## config.mk

```make
export PLATFORM = asap7
export DESIGN_NAME = reg8_scan_src
export DESIGN_NICKNAME = d
export VERILOG_FILES = /design/src/rtl/reg8_scan_src.sv
export SDC_FILE = /design/constraint.sdc
export NUM_CORES = 1
export LEC_CHECK = 0
export ABC_AREA = 1
export BUFFER_PORTS_ARGS = -buffer_cell BUFx2_ASAP7_75t_R
export CAP_MARGIN = 10
export CORE_MARGIN = 2.5
export CORE_UTILIZATION = 49
export CORNER = TC
export CTS_CLUSTER_SIZE = 40
export DETAILED_ROUTE_END_ITERATION = 8
export PLACE_DENSITY = 0.77
export SLEW_MARGIN = 20
export SYNTH_ARGS = -nofsm -noshare
export SYNTH_HDL_FRONTEND = slang
export SYNTH_SLANG_ARGS = --single-unit
```

## constraint.sdc

```tcl
# times in ps, capacitances in fF
create_clock -name clk -period 205 [get_ports clk]
set_input_delay 20.5 -clock clk [delete_from_list [all_inputs] [get_ports clk]]
set_output_delay 20.5 -clock clk [all_outputs]
set_load 5 [all_outputs]
```

## src/rtl/reg8_scan_src.sv

```systemverilog
// ============================================================================
// reg8_scan_src : writable 8-entry register bank feeding an 8:1 mux, plus a
//                 sequenced channel selector (auto-scan or single-step).
// Revision      : 1.0
// ============================================================================
`default_nettype none

module reg8_scan_src #(
  parameter int WIDTH = 8,
  parameter int DWELL = 4
) (
  input  logic             clk,
  input  logic             rst_n,
  input  logic             we,
  input  logic [2:0]       waddr,
  input  logic [WIDTH-1:0] wdata,
  input  logic             scan_en,
  input  logic             step,
  output logic [WIDTH-1:0] x0,
  output logic [WIDTH-1:0] x1,
  output logic [WIDTH-1:0] x2,
  output logic [WIDTH-1:0] x3,
  output logic [WIDTH-1:0] x4,
  output logic [WIDTH-1:0] x5,
  output logic [WIDTH-1:0] x6,
  output logic [WIDTH-1:0] x7,
  output logic [2:0]       sel,
  output logic             busy,
  output logic             wrap
);

  localparam logic [7:0] c_DWELL_M1 = 8'(DWELL - 1);

  typedef enum logic [0:0] {
    S_IDLE = 1'b0,
    S_RUN  = 1'b1
  } state_t;

  state_t           r_state;
  state_t           w_state_nxt;
  logic [7:0]       r_cnt;
  logic [7:0]       w_cnt_nxt;
  logic             w_adv;
  logic [2:0]       r_sel;
  logic             r_busy;
  logic             r_wrap;
  logic [WIDTH-1:0] r_regs [0:7];

  // Reset pattern: channel index repeated in every nibble, truncated to WIDTH.
  function automatic logic [WIDTH-1:0] f_rst_val(input logic [2:0] n);
    logic [WIDTH-1:0] v;
    logic [3:0]       nib;
    nib = {1'b0, n};
    for (int b = 0; b < WIDTH; b++) begin
      v[b] = nib[2'(b % 4)];
    end
    return v;
  endfunction

  always_ff @(posedge clk) begin
    if (!rst_n) begin
      for (int i = 0; i < 8; i++) begin
        r_regs[i] <= f_rst_val(3'(i));
      end
    end else if (we) begin
      r_regs[waddr] <= wdata;
    end
  end

  always_comb begin
    w_state_nxt = r_state;
    w_cnt_nxt   = r_cnt;
    w_adv       = 1'b0;
    case (r_state)
      S_IDLE: begin
        if (scan_en) begin
          w_state_nxt = S_RUN;
          w_cnt_nxt   = 8'd0;
        end else if (step) begin
          w_adv = 1'b1;
        end
      end
      S_RUN: begin
        // Dropping scan_en stops without advancing, even on the last dwell cycle.
        if (!scan_en) begin
          w_state_nxt = S_IDLE;
          w_cnt_nxt   = 8'd0;
        end else if (r_cnt == c_DWELL_M1) begin
          w_cnt_nxt = 8'd0;
          w_adv     = 1'b1;
        end else begin
          w_cnt_nxt = r_cnt + 8'd1;
        end
      end
      default: begin
        w_state_nxt = S_IDLE;
        w_cnt_nxt   = 8'd0;
      end
    endcase
  end

  always_ff @(posedge clk) begin
    if (!rst_n) begin
      r_state <= S_IDLE;
      r_cnt   <= 8'd0;
      r_sel   <= 3'd0;
      r_busy  <= 1'b0;
      r_wrap  <= 1'b0;
    end else begin
      r_state <= w_state_nxt;
      r_cnt   <= w_cnt_nxt;
      if (w_adv) begin
        r_sel <= r_sel + 3'd1;
      end
      r_busy  <= (w_state_nxt == S_RUN);
      r_wrap  <= w_adv && (r_sel == 3'd7);
    end
  end

  assign x0   = r_regs[0];
  assign x1   = r_regs[1];
  assign x2   = r_regs[2];
  assign x3   = r_regs[3];
  assign x4   = r_regs[4];
  assign x5   = r_regs[5];
  assign x6   = r_regs[6];
  assign x7   = r_regs[7];
  assign sel  = r_sel;
  assign busy = r_busy;
  assign wrap = r_wrap;

endmodule

`default_nettype wire

```

## asap7_excerpts/config.mk

```make
# From asap7/config.mk (excerpt)
# A value set with ?= is a default, which the design's own settings replace.
export DONT_USE_CELLS          = *x1p*_ASAP7* *xp*_ASAP7*
export DONT_USE_CELLS          += SDF* ICG*
export IO_PLACER_H             ?= M4
export IO_PLACER_V             ?= M5
export PLACE_DENSITY ?= 0.60
export MIN_ROUTING_LAYER       ?= M2
export MIN_CLK_ROUTING_LAYER   ?= M4
export MAX_ROUTING_LAYER       ?= M7
```

## asap7_excerpts/tech.lef

```lef
# From asap7/lef/asap7_tech_1x_201209.lef (excerpt)
LAYER M2
  TYPE ROUTING ;
  DIRECTION HORIZONTAL ;
  WIDTH 0.018 ;
  PITCH 0.045 0.036 ;
END M2
LAYER M3
  TYPE ROUTING ;
  DIRECTION VERTICAL ;
  PITCH 0.036 ;
  WIDTH 0.018 ;
END M3
LAYER M4
  TYPE ROUTING ;
  DIRECTION HORIZONTAL ;
  PITCH 0.048 ;
  WIDTH 0.024 ;
END M4
LAYER M5
  TYPE ROUTING ;
  DIRECTION VERTICAL ;
  PITCH 0.048 ;
  WIDTH 0.024 ;
END M5
LAYER M6
  TYPE ROUTING ;
  DIRECTION HORIZONTAL ;
  PITCH 0.064 ;
  WIDTH 0.032 ;
END M6
LAYER M7
  TYPE ROUTING ;
  DIRECTION VERTICAL ;
  PITCH 0.064 ;
  WIDTH 0.032 ;
  TYPE ROUTING ;
  DIRECTION VERTICAL ;
END M7
# From asap7/lef/asap7sc7p5t_28_R_1x_220121a.lef (excerpt)
SITE asap7sc7p5t
  CLASS CORE ;
  SIZE 0.054 BY 0.270 ;
END asap7sc7p5t
```

## asap7_excerpts/setRC.tcl

```tcl
# From asap7/setRC.tcl (excerpt)
# kohm/um and fF/um, for estimates until the routed wires are extracted.
set_layer_rc -layer M2 -resistance 4.62311E-02 -capacitance 1.84542E-01
set_layer_rc -layer M3 -resistance 3.63251E-02 -capacitance 1.53955E-01
set_layer_rc -layer M4 -resistance 2.03083E-02 -capacitance 1.89434E-01
set_layer_rc -layer M5 -resistance 1.93005E-02 -capacitance 1.71593E-01
set_layer_rc -layer M6 -resistance 1.18619E-02 -capacitance 1.76146E-01
set_layer_rc -layer M7 -resistance 1.25311E-02 -capacitance 1.47030E-01
set_wire_rc -signal -resistance 3.23151E-02 -capacitance 1.73323E-01
set_wire_rc -clock -resistance 5.13971E-02 -capacitance 1.44549E-01
```

## asap7_excerpts/cells.lib

```liberty
/* An excerpt, not the whole library; the values are those that the flow read. Cells: for some kinds
   of gate, the type with the most total area after synthesis. It also covers part of the worst
   setup path after layout. Delay tables are given for some arcs of that path, cut to the rows and
   columns near its slews and loads. Of an arc's conditions, only those that set its delay on the
   path are kept. All files have the units and conditions of the first. Other cells, attributes and
   tables are omitted. */
/* asap7/lib/NLDM/asap7sc7p5t_AO_RVT_TT_nldm_211120.lib.gz */
library (asap7sc7p5t_AO_RVT_TT_nldm_211120) {
  delay_model : table_lookup;
  capacitive_load_unit (1,ff);
  leakage_power_unit : "1pW";
  time_unit : "1ps";
  voltage_unit : "1V";
  nom_temperature : 25;
  nom_voltage : 0.7;
  operating_conditions (PVT_0P7V_25C) {
    process : 1;
    temperature : 25;
    voltage : 0.7;
  }
  lu_table_template (delay_template_7x7_x1) {
    variable_1 : input_net_transition;
    variable_2 : total_output_net_capacitance;
  }
  cell (AOI21x1_ASAP7_75t_R) {
    area : 0.11664;
    pin (Y) {
      direction : output;
      function : "(!A1 * !B) + (!A2 * !B)";
      max_capacitance : 23.04;
      timing () {
        related_pin : "A2";
        timing_sense : negative_unate;
        timing_type : combinational;
        cell_rise (delay_template_7x7_x1) {
          index_1 ("5, 10, 20");
          index_2 ("0.72, 1.44");
          values ( \
            "10.2534, 13.0825", \
            "11.6247, 14.4887", \
            "14.1163, 17.1697" \
          );
        }
      }
    }
    pin (A1) {
      direction : input;
      capacitance : 1.11252;
      rise_capacitance : 1.09883;
      fall_capacitance : 1.11252;
    }
    pin (A2) {
      direction : input;
      capacitance : 0.963289;
      rise_capacitance : 0.963289;
      fall_capacitance : 0.962465;
    }
    pin (B) {
      direction : input;
      capacitance : 1.13437;
      rise_capacitance : 1.13437;
      fall_capacitance : 1.1324;
    }
  }
}
/* asap7/lib/NLDM/asap7sc7p5t_INVBUF_RVT_TT_nldm_220122.lib.gz */
library (asap7sc7p5t_INVBUF_RVT_TT_nldm_211120) {
  cell (INVx1_ASAP7_75t_R) {
    area : 0.04374;
    leakage_power () {
      value : 51.1588;
    }
    pin (Y) {
      direction : output;
      function : "!A";
      max_capacitance : 46.08;
    }
    pin (A) {
      direction : input;
      capacitance : 0.619928;
      rise_capacitance : 0.619928;
      fall_capacitance : 0.619647;
    }
  }
}
/* asap7/lib/NLDM/asap7sc7p5t_OA_RVT_TT_nldm_211120.lib.gz */
library (asap7sc7p5t_OA_RVT_TT_nldm_211120) {
  lu_table_template (delay_template_7x7_x1) {
    variable_1 : input_net_transition;
    variable_2 : total_output_net_capacitance;
  }
  cell (OAI21x1_ASAP7_75t_R) {
    area : 0.11664;
    leakage_power () {
      value : 140.085;
    }
    pin (Y) {
      direction : output;
      function : "(!A1 * !A2) + (!B)";
      max_capacitance : 46.08;
      timing () {
        related_pin : "B";
        timing_sense : negative_unate;
        timing_type : combinational;
        when : "(!A1 * A2)";
        cell_fall (delay_template_7x7_x1) {
          index_1 ("20, 40, 80");
          index_2 ("0.72, 1.44");
          values ( \
            "12.418, 15.0063", \
            "15.9785, 19.4435", \
            "20.6534, 25.3402" \
          );
        }
      }
    }
    pin (A1) {
      direction : input;
      capacitance : 1.1124;
      rise_capacitance : 1.1124;
      fall_capacitance : 1.09705;
    }
    pin (A2) {
      direction : input;
      capacitance : 0.952497;
      rise_capacitance : 0.952497;
      fall_capacitance : 0.952422;
    }
    pin (B) {
      direction : input;
      capacitance : 1.25069;
      rise_capacitance : 1.24855;
      fall_capacitance : 1.25069;
    }
  }
}
/* asap7/lib/NLDM/asap7sc7p5t_SEQ_RVT_TT_nldm_220123.lib */
library (asap7sc7p5t_SEQ_RVT_TT_nldm_220123) {
  lu_table_template (delay_template_7x7) {
    variable_1 : input_net_transition;
    variable_2 : total_output_net_capacitance;
  }
  cell (DFFHQNx1_ASAP7_75t_R) {
    area : 0.2916;
    leakage_power () {
      value : 229.737;
    }
    pin (QN) {
      direction : output;
      function : "IQN";
      max_capacitance : 46.08;
      timing () {
        related_pin : "CLK";
        timing_sense : non_unate;
        timing_type : rising_edge;
        cell_rise (delay_template_7x7) {
          index_1 ("20, 40, 80");
          index_2 ("2.88, 5.76, 11.52");
          values ( \
            "64.6866, 77.9935, 101.628", \
            "70.0953, 83.3979, 107.046", \
            "77.5282, 90.8352, 114.478" \
          );
        }
      }
    }
    pin (CLK) {
      direction : input;
      capacitance : 0.474736;
      rise_capacitance : 0.474467;
      fall_capacitance : 0.474736;
    }
    pin (D) {
      direction : input;
      capacitance : 0.558822;
      rise_capacitance : 0.558822;
      fall_capacitance : 0.555706;
    }
    ff (IQN,IQNN) {
      clocked_on : "CLK";
      next_state : "!D";
    }
  }
}
/* asap7/lib/NLDM/asap7sc7p5t_SIMPLE_RVT_TT_nldm_211120.lib.gz */
library (asap7sc7p5t_SIMPLE_RVT_TT_nldm_211120) {
  lu_table_template (delay_template_7x7_x1) {
    variable_1 : input_net_transition;
    variable_2 : total_output_net_capacitance;
  }
  cell (NAND2x1_ASAP7_75t_R) {
    area : 0.08748;
    leakage_power () {
      value : 91.2355;
    }
    pin (Y) {
      direction : output;
      function : "(!A) + (!B)";
      max_capacitance : 46.08;
    }
    pin (A) {
      direction : input;
      capacitance : 0.990183;
      rise_capacitance : 0.990183;
      fall_capacitance : 0.953971;
    }
    pin (B) {
      direction : input;
      capacitance : 0.990331;
      rise_capacitance : 0.988843;
      fall_capacitance : 0.990331;
    }
  }
  cell (NAND2x2_ASAP7_75t_R) {
    area : 0.1458;
    pin (Y) {
      direction : output;
      function : "(!A) + (!B)";
      max_capacitance : 92.16;
      timing () {
        related_pin : "B";
        timing_sense : negative_unate;
        timing_type : combinational;
        cell_rise (delay_template_7x7_x1) {
          index_1 ("20, 40");
          index_2 ("2.88, 5.76, 11.52");
          values ( \
            "16.9193, 22.8014, 34.3481", \
            "22.6464, 30.0821, 42.0118" \
          );
        }
      }
    }
    pin (A) {
      direction : input;
      capacitance : 1.92205;
      rise_capacitance : 1.92205;
      fall_capacitance : 1.84754;
    }
    pin (B) {
      direction : input;
      capacitance : 2.03952;
      rise_capacitance : 2.03814;
      fall_capacitance : 2.03952;
    }
  }
  cell (NOR2x1_ASAP7_75t_R) {
    area : 0.08748;
    leakage_power () {
      value : 82.0628;
    }
    pin (Y) {
      direction : output;
      function : "(!A * !B)";
      max_capacitance : 46.08;
    }
    pin (A) {
      direction : input;
      capacitance : 1.00136;
      rise_capacitance : 0.963743;
      fall_capacitance : 1.00136;
    }
    pin (B) {
      direction : input;
      capacitance : 1.01718;
      rise_capacitance : 1.01718;
      fall_capacitance : 1.01471;
    }
  }
  cell (NOR2x2_ASAP7_75t_R) {
    area : 0.1458;
    pin (Y) {
      direction : output;
      function : "(!A * !B)";
      max_capacitance : 92.16;
      timing () {
        related_pin : "B";
        timing_sense : negative_unate;
        timing_type : combinational;
        cell_rise (delay_template_7x7_x1) {
          index_1 ("5, 10, 20");
          index_2 ("5.76, 11.52, 23.04");
          values ( \
            "17.0118, 28.2723, 50.7796", \
            "18.6496, 29.9308, 52.5435", \
            "21.7877, 33.1574, 55.6265" \
          );
        }
        cell_fall (delay_template_7x7_x1) {
          index_1 ("20, 40, 80");
          index_2 ("2.88, 5.76");
          values ( \
            "14.945, 20.0166", \
            "19.7415, 26.3428", \
            "26.1443, 35.2838" \
          );
        }
      }
    }
    pin (A) {
      direction : input;
      capacitance : 1.93079;
      rise_capacitance : 1.86264;
      fall_capacitance : 1.93079;
    }
    pin (B) {
      direction : input;
      capacitance : 2.05083;
      rise_capacitance : 2.05083;
      fall_capacitance : 2.04352;
    }
  }
}
```

# After elaboration in Yosys (flattened, before gate mapping)
# Memories as Yosys holds them, arrays and structs flattened.
# Index checks and enable logic that the tools add are counted.
# word_totals
ff_bits,13
mem_bits_rw,64
inputBits,16
out_inout_bits,69
mem_count,1
# memory_table
name,words,width,rd,rd_clocked_by_memory_dff,write_ports,line_no,text
r_regs,8,8,8,0,8,47,logic [WIDTH-1:0] r_regs [0:7];
# classes
addsub,2
eq_ne,3
n_mux,17
bitwise_logic,1
reduce_logical,2
# op_table
cell,count
$mux W8,4
$pmux W8 S2,1
$mux W1,10
$add A8 B1 Y8 const B,1
$eq A8 B2 Y1 const B,1
$reduce_or A8 Y1,1
$add A3 B1 Y3 const B,1
$eq A3 B3 Y1 const B,1
$mux W3,1
$ne A2 B2 Y1 const B,1
$pmux W1 S2,1
$logic_and A1 B1 Y1,1
$not A1 Y1,1

# Depth between registers and ports, before layout
# logic_depth
depth_word,5
mapped_depth,6
mapped_depth_nobuf,6

# Worst setup path after synthesis
# OpenSTA, ideal clock, no wires.
# synth_timing
path_kind,reg2reg
from,register r_cnt[0]
to,"register r_sel[0], in the netlist sel[0]"
setup_ps,21.5
arrival_ps,192.4
required_time_ps,183.5
setup_slack_ps,-8.9
path_stages_with_launch,7
synth_period_minus_slack_ps,213.9
cell_sequence,DFFHQNx1 NOR2x2 NAND2x2 NOR2x1 AOI21x1 NAND2x1 AOI21x1
# synth_via
elab_chain_cells,4
# synth_lines
item,line_no,text
from (decl),41,logic [7:0] r_cnt;
from (signal assigned),111,r_cnt <= w_cnt_nxt;
$eq A8 B2 Y1,88,end else if (r_cnt == c_DWELL_M1) begin
$mux W1,88,
$mux W1,85,if (!scan_en) begin
$pmux W1 S2,74,case (r_state)
to (signal assigned),113,r_sel <= r_sel + 3'd1;
to (decl),44,logic [2:0] r_sel;
# Every way passes these cells.
# A chain may end at the register's enable or synchronous reset.

# Worst setup path in the final report
# layout_timing
from,register r_cnt[1]
to,register r_cnt[6]
# layout_via
elab_chain_cells,4
# layout_lines
item,line_no
$add A8 B1 Y8 / $eq A8 B2 Y1 (equally long branches),"92, 88"
$mux W8 (*),88
$mux W8 (*),85
$pmux W8 S2 (*),74
# Every way passes the cells marked *; elsewhere a longest branch is shown, timed or not.

# The excerpt's cells in the synthesized netlist
# synth_cell_usage
lib_cell,count,area_um2
DFFHQNx1,77,22.453
INVx1,82,3.587
NAND2x1,38,3.324
OAI21x1,23,2.683
NOR2x1,27,2.362
AOI21x1,12,1.400
NOR2x2,4,0.583
NAND2x2,2,0.292
other types (17),120,12.028
all cells,385,48.712

# Worst setup path after layout, arc by arc
# With extracted wires. A load is pins plus wire; the timer also models wire resistance, so a delay can differ from the table's value at that load.
# layout_path_start
path_kind,reg2reg
launch_clk_at_ps,63.7
# layout_arcs
lib_cell,pins,edge_in_out,wire_delay_in_ps,in_slew_ps,fanout,load_cap_fF,arc_delay_ps
DFFHQNx1,CLK to QN,rise to rise,0.0,35.6,2,3.01,69.4
NOR2x2,B to Y,rise to fall,0.3,38.7,3,5.12,24.2
NAND2x2,B to Y,fall to rise,0.3,28.3,2,3.49,20.6
NOR2x2,B to Y,rise to fall,0.3,23.7,2,3.18,16.3
NOR2x2,B to Y,fall to rise,0.2,17.8,6,7.42,23.9
OAI21x1,B to Y,rise to fall,1.1,38.9,1,1.04,17.3
AOI21x1,A2 to Y,fall to rise,0.1,18.5,1,0.74,13.8
# layout_capture
arrival_ps,251.6
required_time_ps,254.0
setup_slack_ps,2.4

==> results.md <==
- Result of the run: finished clean
- Final hold vios: 0
- Async S/R FF share, synth: 0
- Critical Path, Cell by Cell: NOR2x2, NAND2x2, NOR2x2, NOR2x2, OAI21x1, AOI21x1
- Psw: 220 uW
- CTS Buf Count: 9
- Largest incremental delay on the critical path: 69 ps
- I/O pins: 85
- Pin count of the biggest net entering global routing: 13
- Most frequent cell on the critical path: NOR2x2
- Most used standard cells in the synthesized netlist: 82 x INVx1, 77 x DFFHQNx1, 38 x NAND2x1
- Number of core rows: 36
- WL M2: approximately 400 um
- Arrival time reported for the critical path endpoint: between 200 and 300 ps
- Remaining DRCs: 0
- Critical path launch point type: flip-flop
- Switching portion of total power: 0.257
- Detailed Routing Iterations Pass 1: 4
- Total Die Area: 224 um2
- Root buffer cell: BUFx2
- Slack of the critical path: ~2.4 ps
- Slew Limit Fails: 0
- Worst vdd ir: ~0.0046 V
- Iter 0 DRT Violations: 66
- Number of distinct standard cells referenced by the synthesized netlist: 25
- Number of global-route vias before repair: roughly 3.3k
- Flip-flop and latch count after synthesis: just under 80
- Maximum capacitance violations: 0
- Clock skew: between 5 and 6 ps
- Htree depth: 3
- Rel. slew slack: 0.722
- Fillers: 534
- Clock tree from TritonCTS: built
- Dpl cell area: roughly 57 um2
- Total wire length: about 1.1 mm
- Maximum clock path buffer count: 2
- Layout-stage area growth over the synthesis result: 24.9%
- P per Cell Area: roughly 14000 nW/um2
- Detail Route Antenna Nets: 0
- GP Congestion: approximately 0.53
- Net count after synthesis: 401
- Post-DP HPWL: about 850 um
- Setup violators final: 0
- Cell accounting for the most synthesized area: DFFHQNx1
- Port buffer count: between 80 and 90
- Highest achievable clock rate: 4.94 GHz
- Number of warnings printed during yosys synthesis: 1
- Worst Tran Pin Value: 88.9 ps
- Sequential fraction of the synthesis area: 0.461
- Setup slack of the worst register-to-register path: 2 ps
- Static Leak: around 61 nW
- Kind of cell adding the most delay to the critical path: simple AND/OR/NAND/NOR gates
- Slowest cell on crit path: DFFHQNx1
- Wire length of the first global-routing pass: between 1.5 and 2 mm
- Crit-path max FO: 6
- Summed negative setup slack over all endpoints: 0 ps
- Width of the chip: approximately 15 um
- M4 wirelength from detailed routing: between 100 and 150 um
- Setup slack at placement: -0.165 ps
- Avg Vias per Cell: roughly 6
- Inserted Diodes: 0
- Flop pwr share: 0.537
- Most frequently used flop master after synthesis: DFFHQNx1
- M3 wire length: about 500 um
- Remaining global-route overflow: 0
- Final period demand of the worst path: a little over 200 ps
- RSZ-0062 raised after global routing: yes
- Synthesized netlist cell count: 385
- Total core area: between 90 and 100 um2
- Avg Synthesized Cell Area: roughly 0.13 um2
- Dominant cell by count in the synthesized netlist: INVx1
- Total number of clock tree sinks: 77
- Crit. End Element: flip-flop
- Initial standard-cell utilization of the core: 0.507
- Clock insertion delay at the later pin of the skew report: between 60 and 70 ps
- Share of layout cells above drive strength 1: 0.399
- Part of the power in the clock network: 0.347
- Setup Crit Path Kind: reg2reg
- Combinational Power Share: 0.117
- Final clock period utilization by the worst path: 0.988
- Average wire per standard cell: between 1.5 and 2 um
- Cell area after layout: around 60 um2
- Ranking of synthesized cells by area: DFFHQNx1 46%, INVx1 7.4%, NAND2x1 6.8%, OAI21x1 5.5%, NOR2x1 4.8%
- Minimum hold slack: between 5 and 6 ps
- Number of nets in the layout: 520
- Top-area cell type share of the netlist area: 0.461
- Number of buffer and inverter stages on the critical path: 0
- Sum of internal, switching and leakage power: around 860 uW
- Die H: ~15 um
- Path class of the lowest-slack min-delay path: in2reg
- Total via count after detailed routing: 3469
- Reg clk slew, reported paths: 38 ps
- Mapped Area: roughly 49 um2
- Overall fraction of global-route tracks in use: 0.0580
- P_int: ~640 uW
- Worst endpoint required time: roughly 250 ps
-- final cells by class --
| cell class | instances | area [um2] | share of cell area |
|---|---|---|---|
| well taps | 72 | 2.10 | 0.0345 |
| clock inverters | 1 | 0.0729 | 0.00120 |
| inverters | 84 | 3.75 | 0.0616 |
| repair buffers | 122 | 9.37 | 0.154 |
| multi-input cells | 210 | 21.4 | 0.351 |
| clock buffers | 15 | 1.72 | 0.0283 |
| flip-flops and latches | 77 | 22.5 | 0.369 |
-- worst paths after layout --
| check | startpoint | end | depth (start not counted) |
|---|---|---|---|
| max reg2reg | r_cnt[1] | r_cnt[6] | 6 |
| min | wdata[1] | r_regs[2][1] | 4 |
| max | r_cnt[1] | r_cnt[6] | 6 |
| min reg2reg | r_regs[0][2] | r_regs[0][2] | 1 |
-- power groups by stage --
stage	clock network (mW)	registers [mW]	logic, mW
after floorplan	0	0.480	0.0682
after global placement	0	0.480	0.0907
after detailed placement	0	0.480	0.0913
after CTS	0.301	0.459	0.0992
after global routing	0.316	0.459	0.105
final	0.297	0.459	0.0999
-- metal layers --
layer,track usage,vias to the layer above
M7,0,-
M6,0,0
M5,0.0275,2
M4,0.0307,62
M3,0.111,187
M2,0.115,1788
M1,-,1430
-- cells in the final DEF, fill, tap and decap left out, types with 20 or more instances in the layout --
cell type	synthesis	layout
BUFx2	7	107
DFFHQNx1	77	77
OAI21x1	23	23
INVx1	82	79
NOR2x1	27	25
NAND2x1	38	37
AO21x1	20	20
AO21x2	20	20
BUFx3	3	23
-- worst reg2reg max path, stage delays in order, from the launching register on --
cell	delay, ps
DFFHQNx1	69
NOR2x2	25
NAND2x2	21
NOR2x2	17
NOR2x2	24
OAI21x1	18
AOI21x1	14
-- kinds of logic (layout without fill, tap and decap cells) --
group / count (synthesis) / count (layout) / synth area share
simple gates: 112 / 112 / 0.216
buf+inv: 98 / 222 / 0.104
xor+xnor: 2 / 2 / 0.00658
compound gates: 96 / 96 / 0.213
flops: 77 / 77 / 0.461
-- sequential cells by signal (all words and copies together) (netlist names) --
| register | cells |
|---|---|
| wrap | 1 |
| busy | 1 |
| r_regs | 64 |
| r_cnt | 8 |
| sel | 3 |
-- stage by stage --
stage,std cells,utilization
floorplan,385,-
global placement,541,0.593
detailed placement,541,0.593
CTS,577,0.629
global route,581,0.633
finish,581,0.633
-- repair_timing --
| action | in CTS | in global routing |
|---|---|---|
| resized for setup | 4 | 6 |
| hold buffers | 16 | 1 |
| endpoints found under the hold margin | 58 | 1 |
| endpoints found under the setup margin | 10 | 15 |
| pin swaps | 1 | 6 |
| setup buffers | 4 | 3 |
| cloned | 0 | 0 |
(Power assumes the default switching activity.)
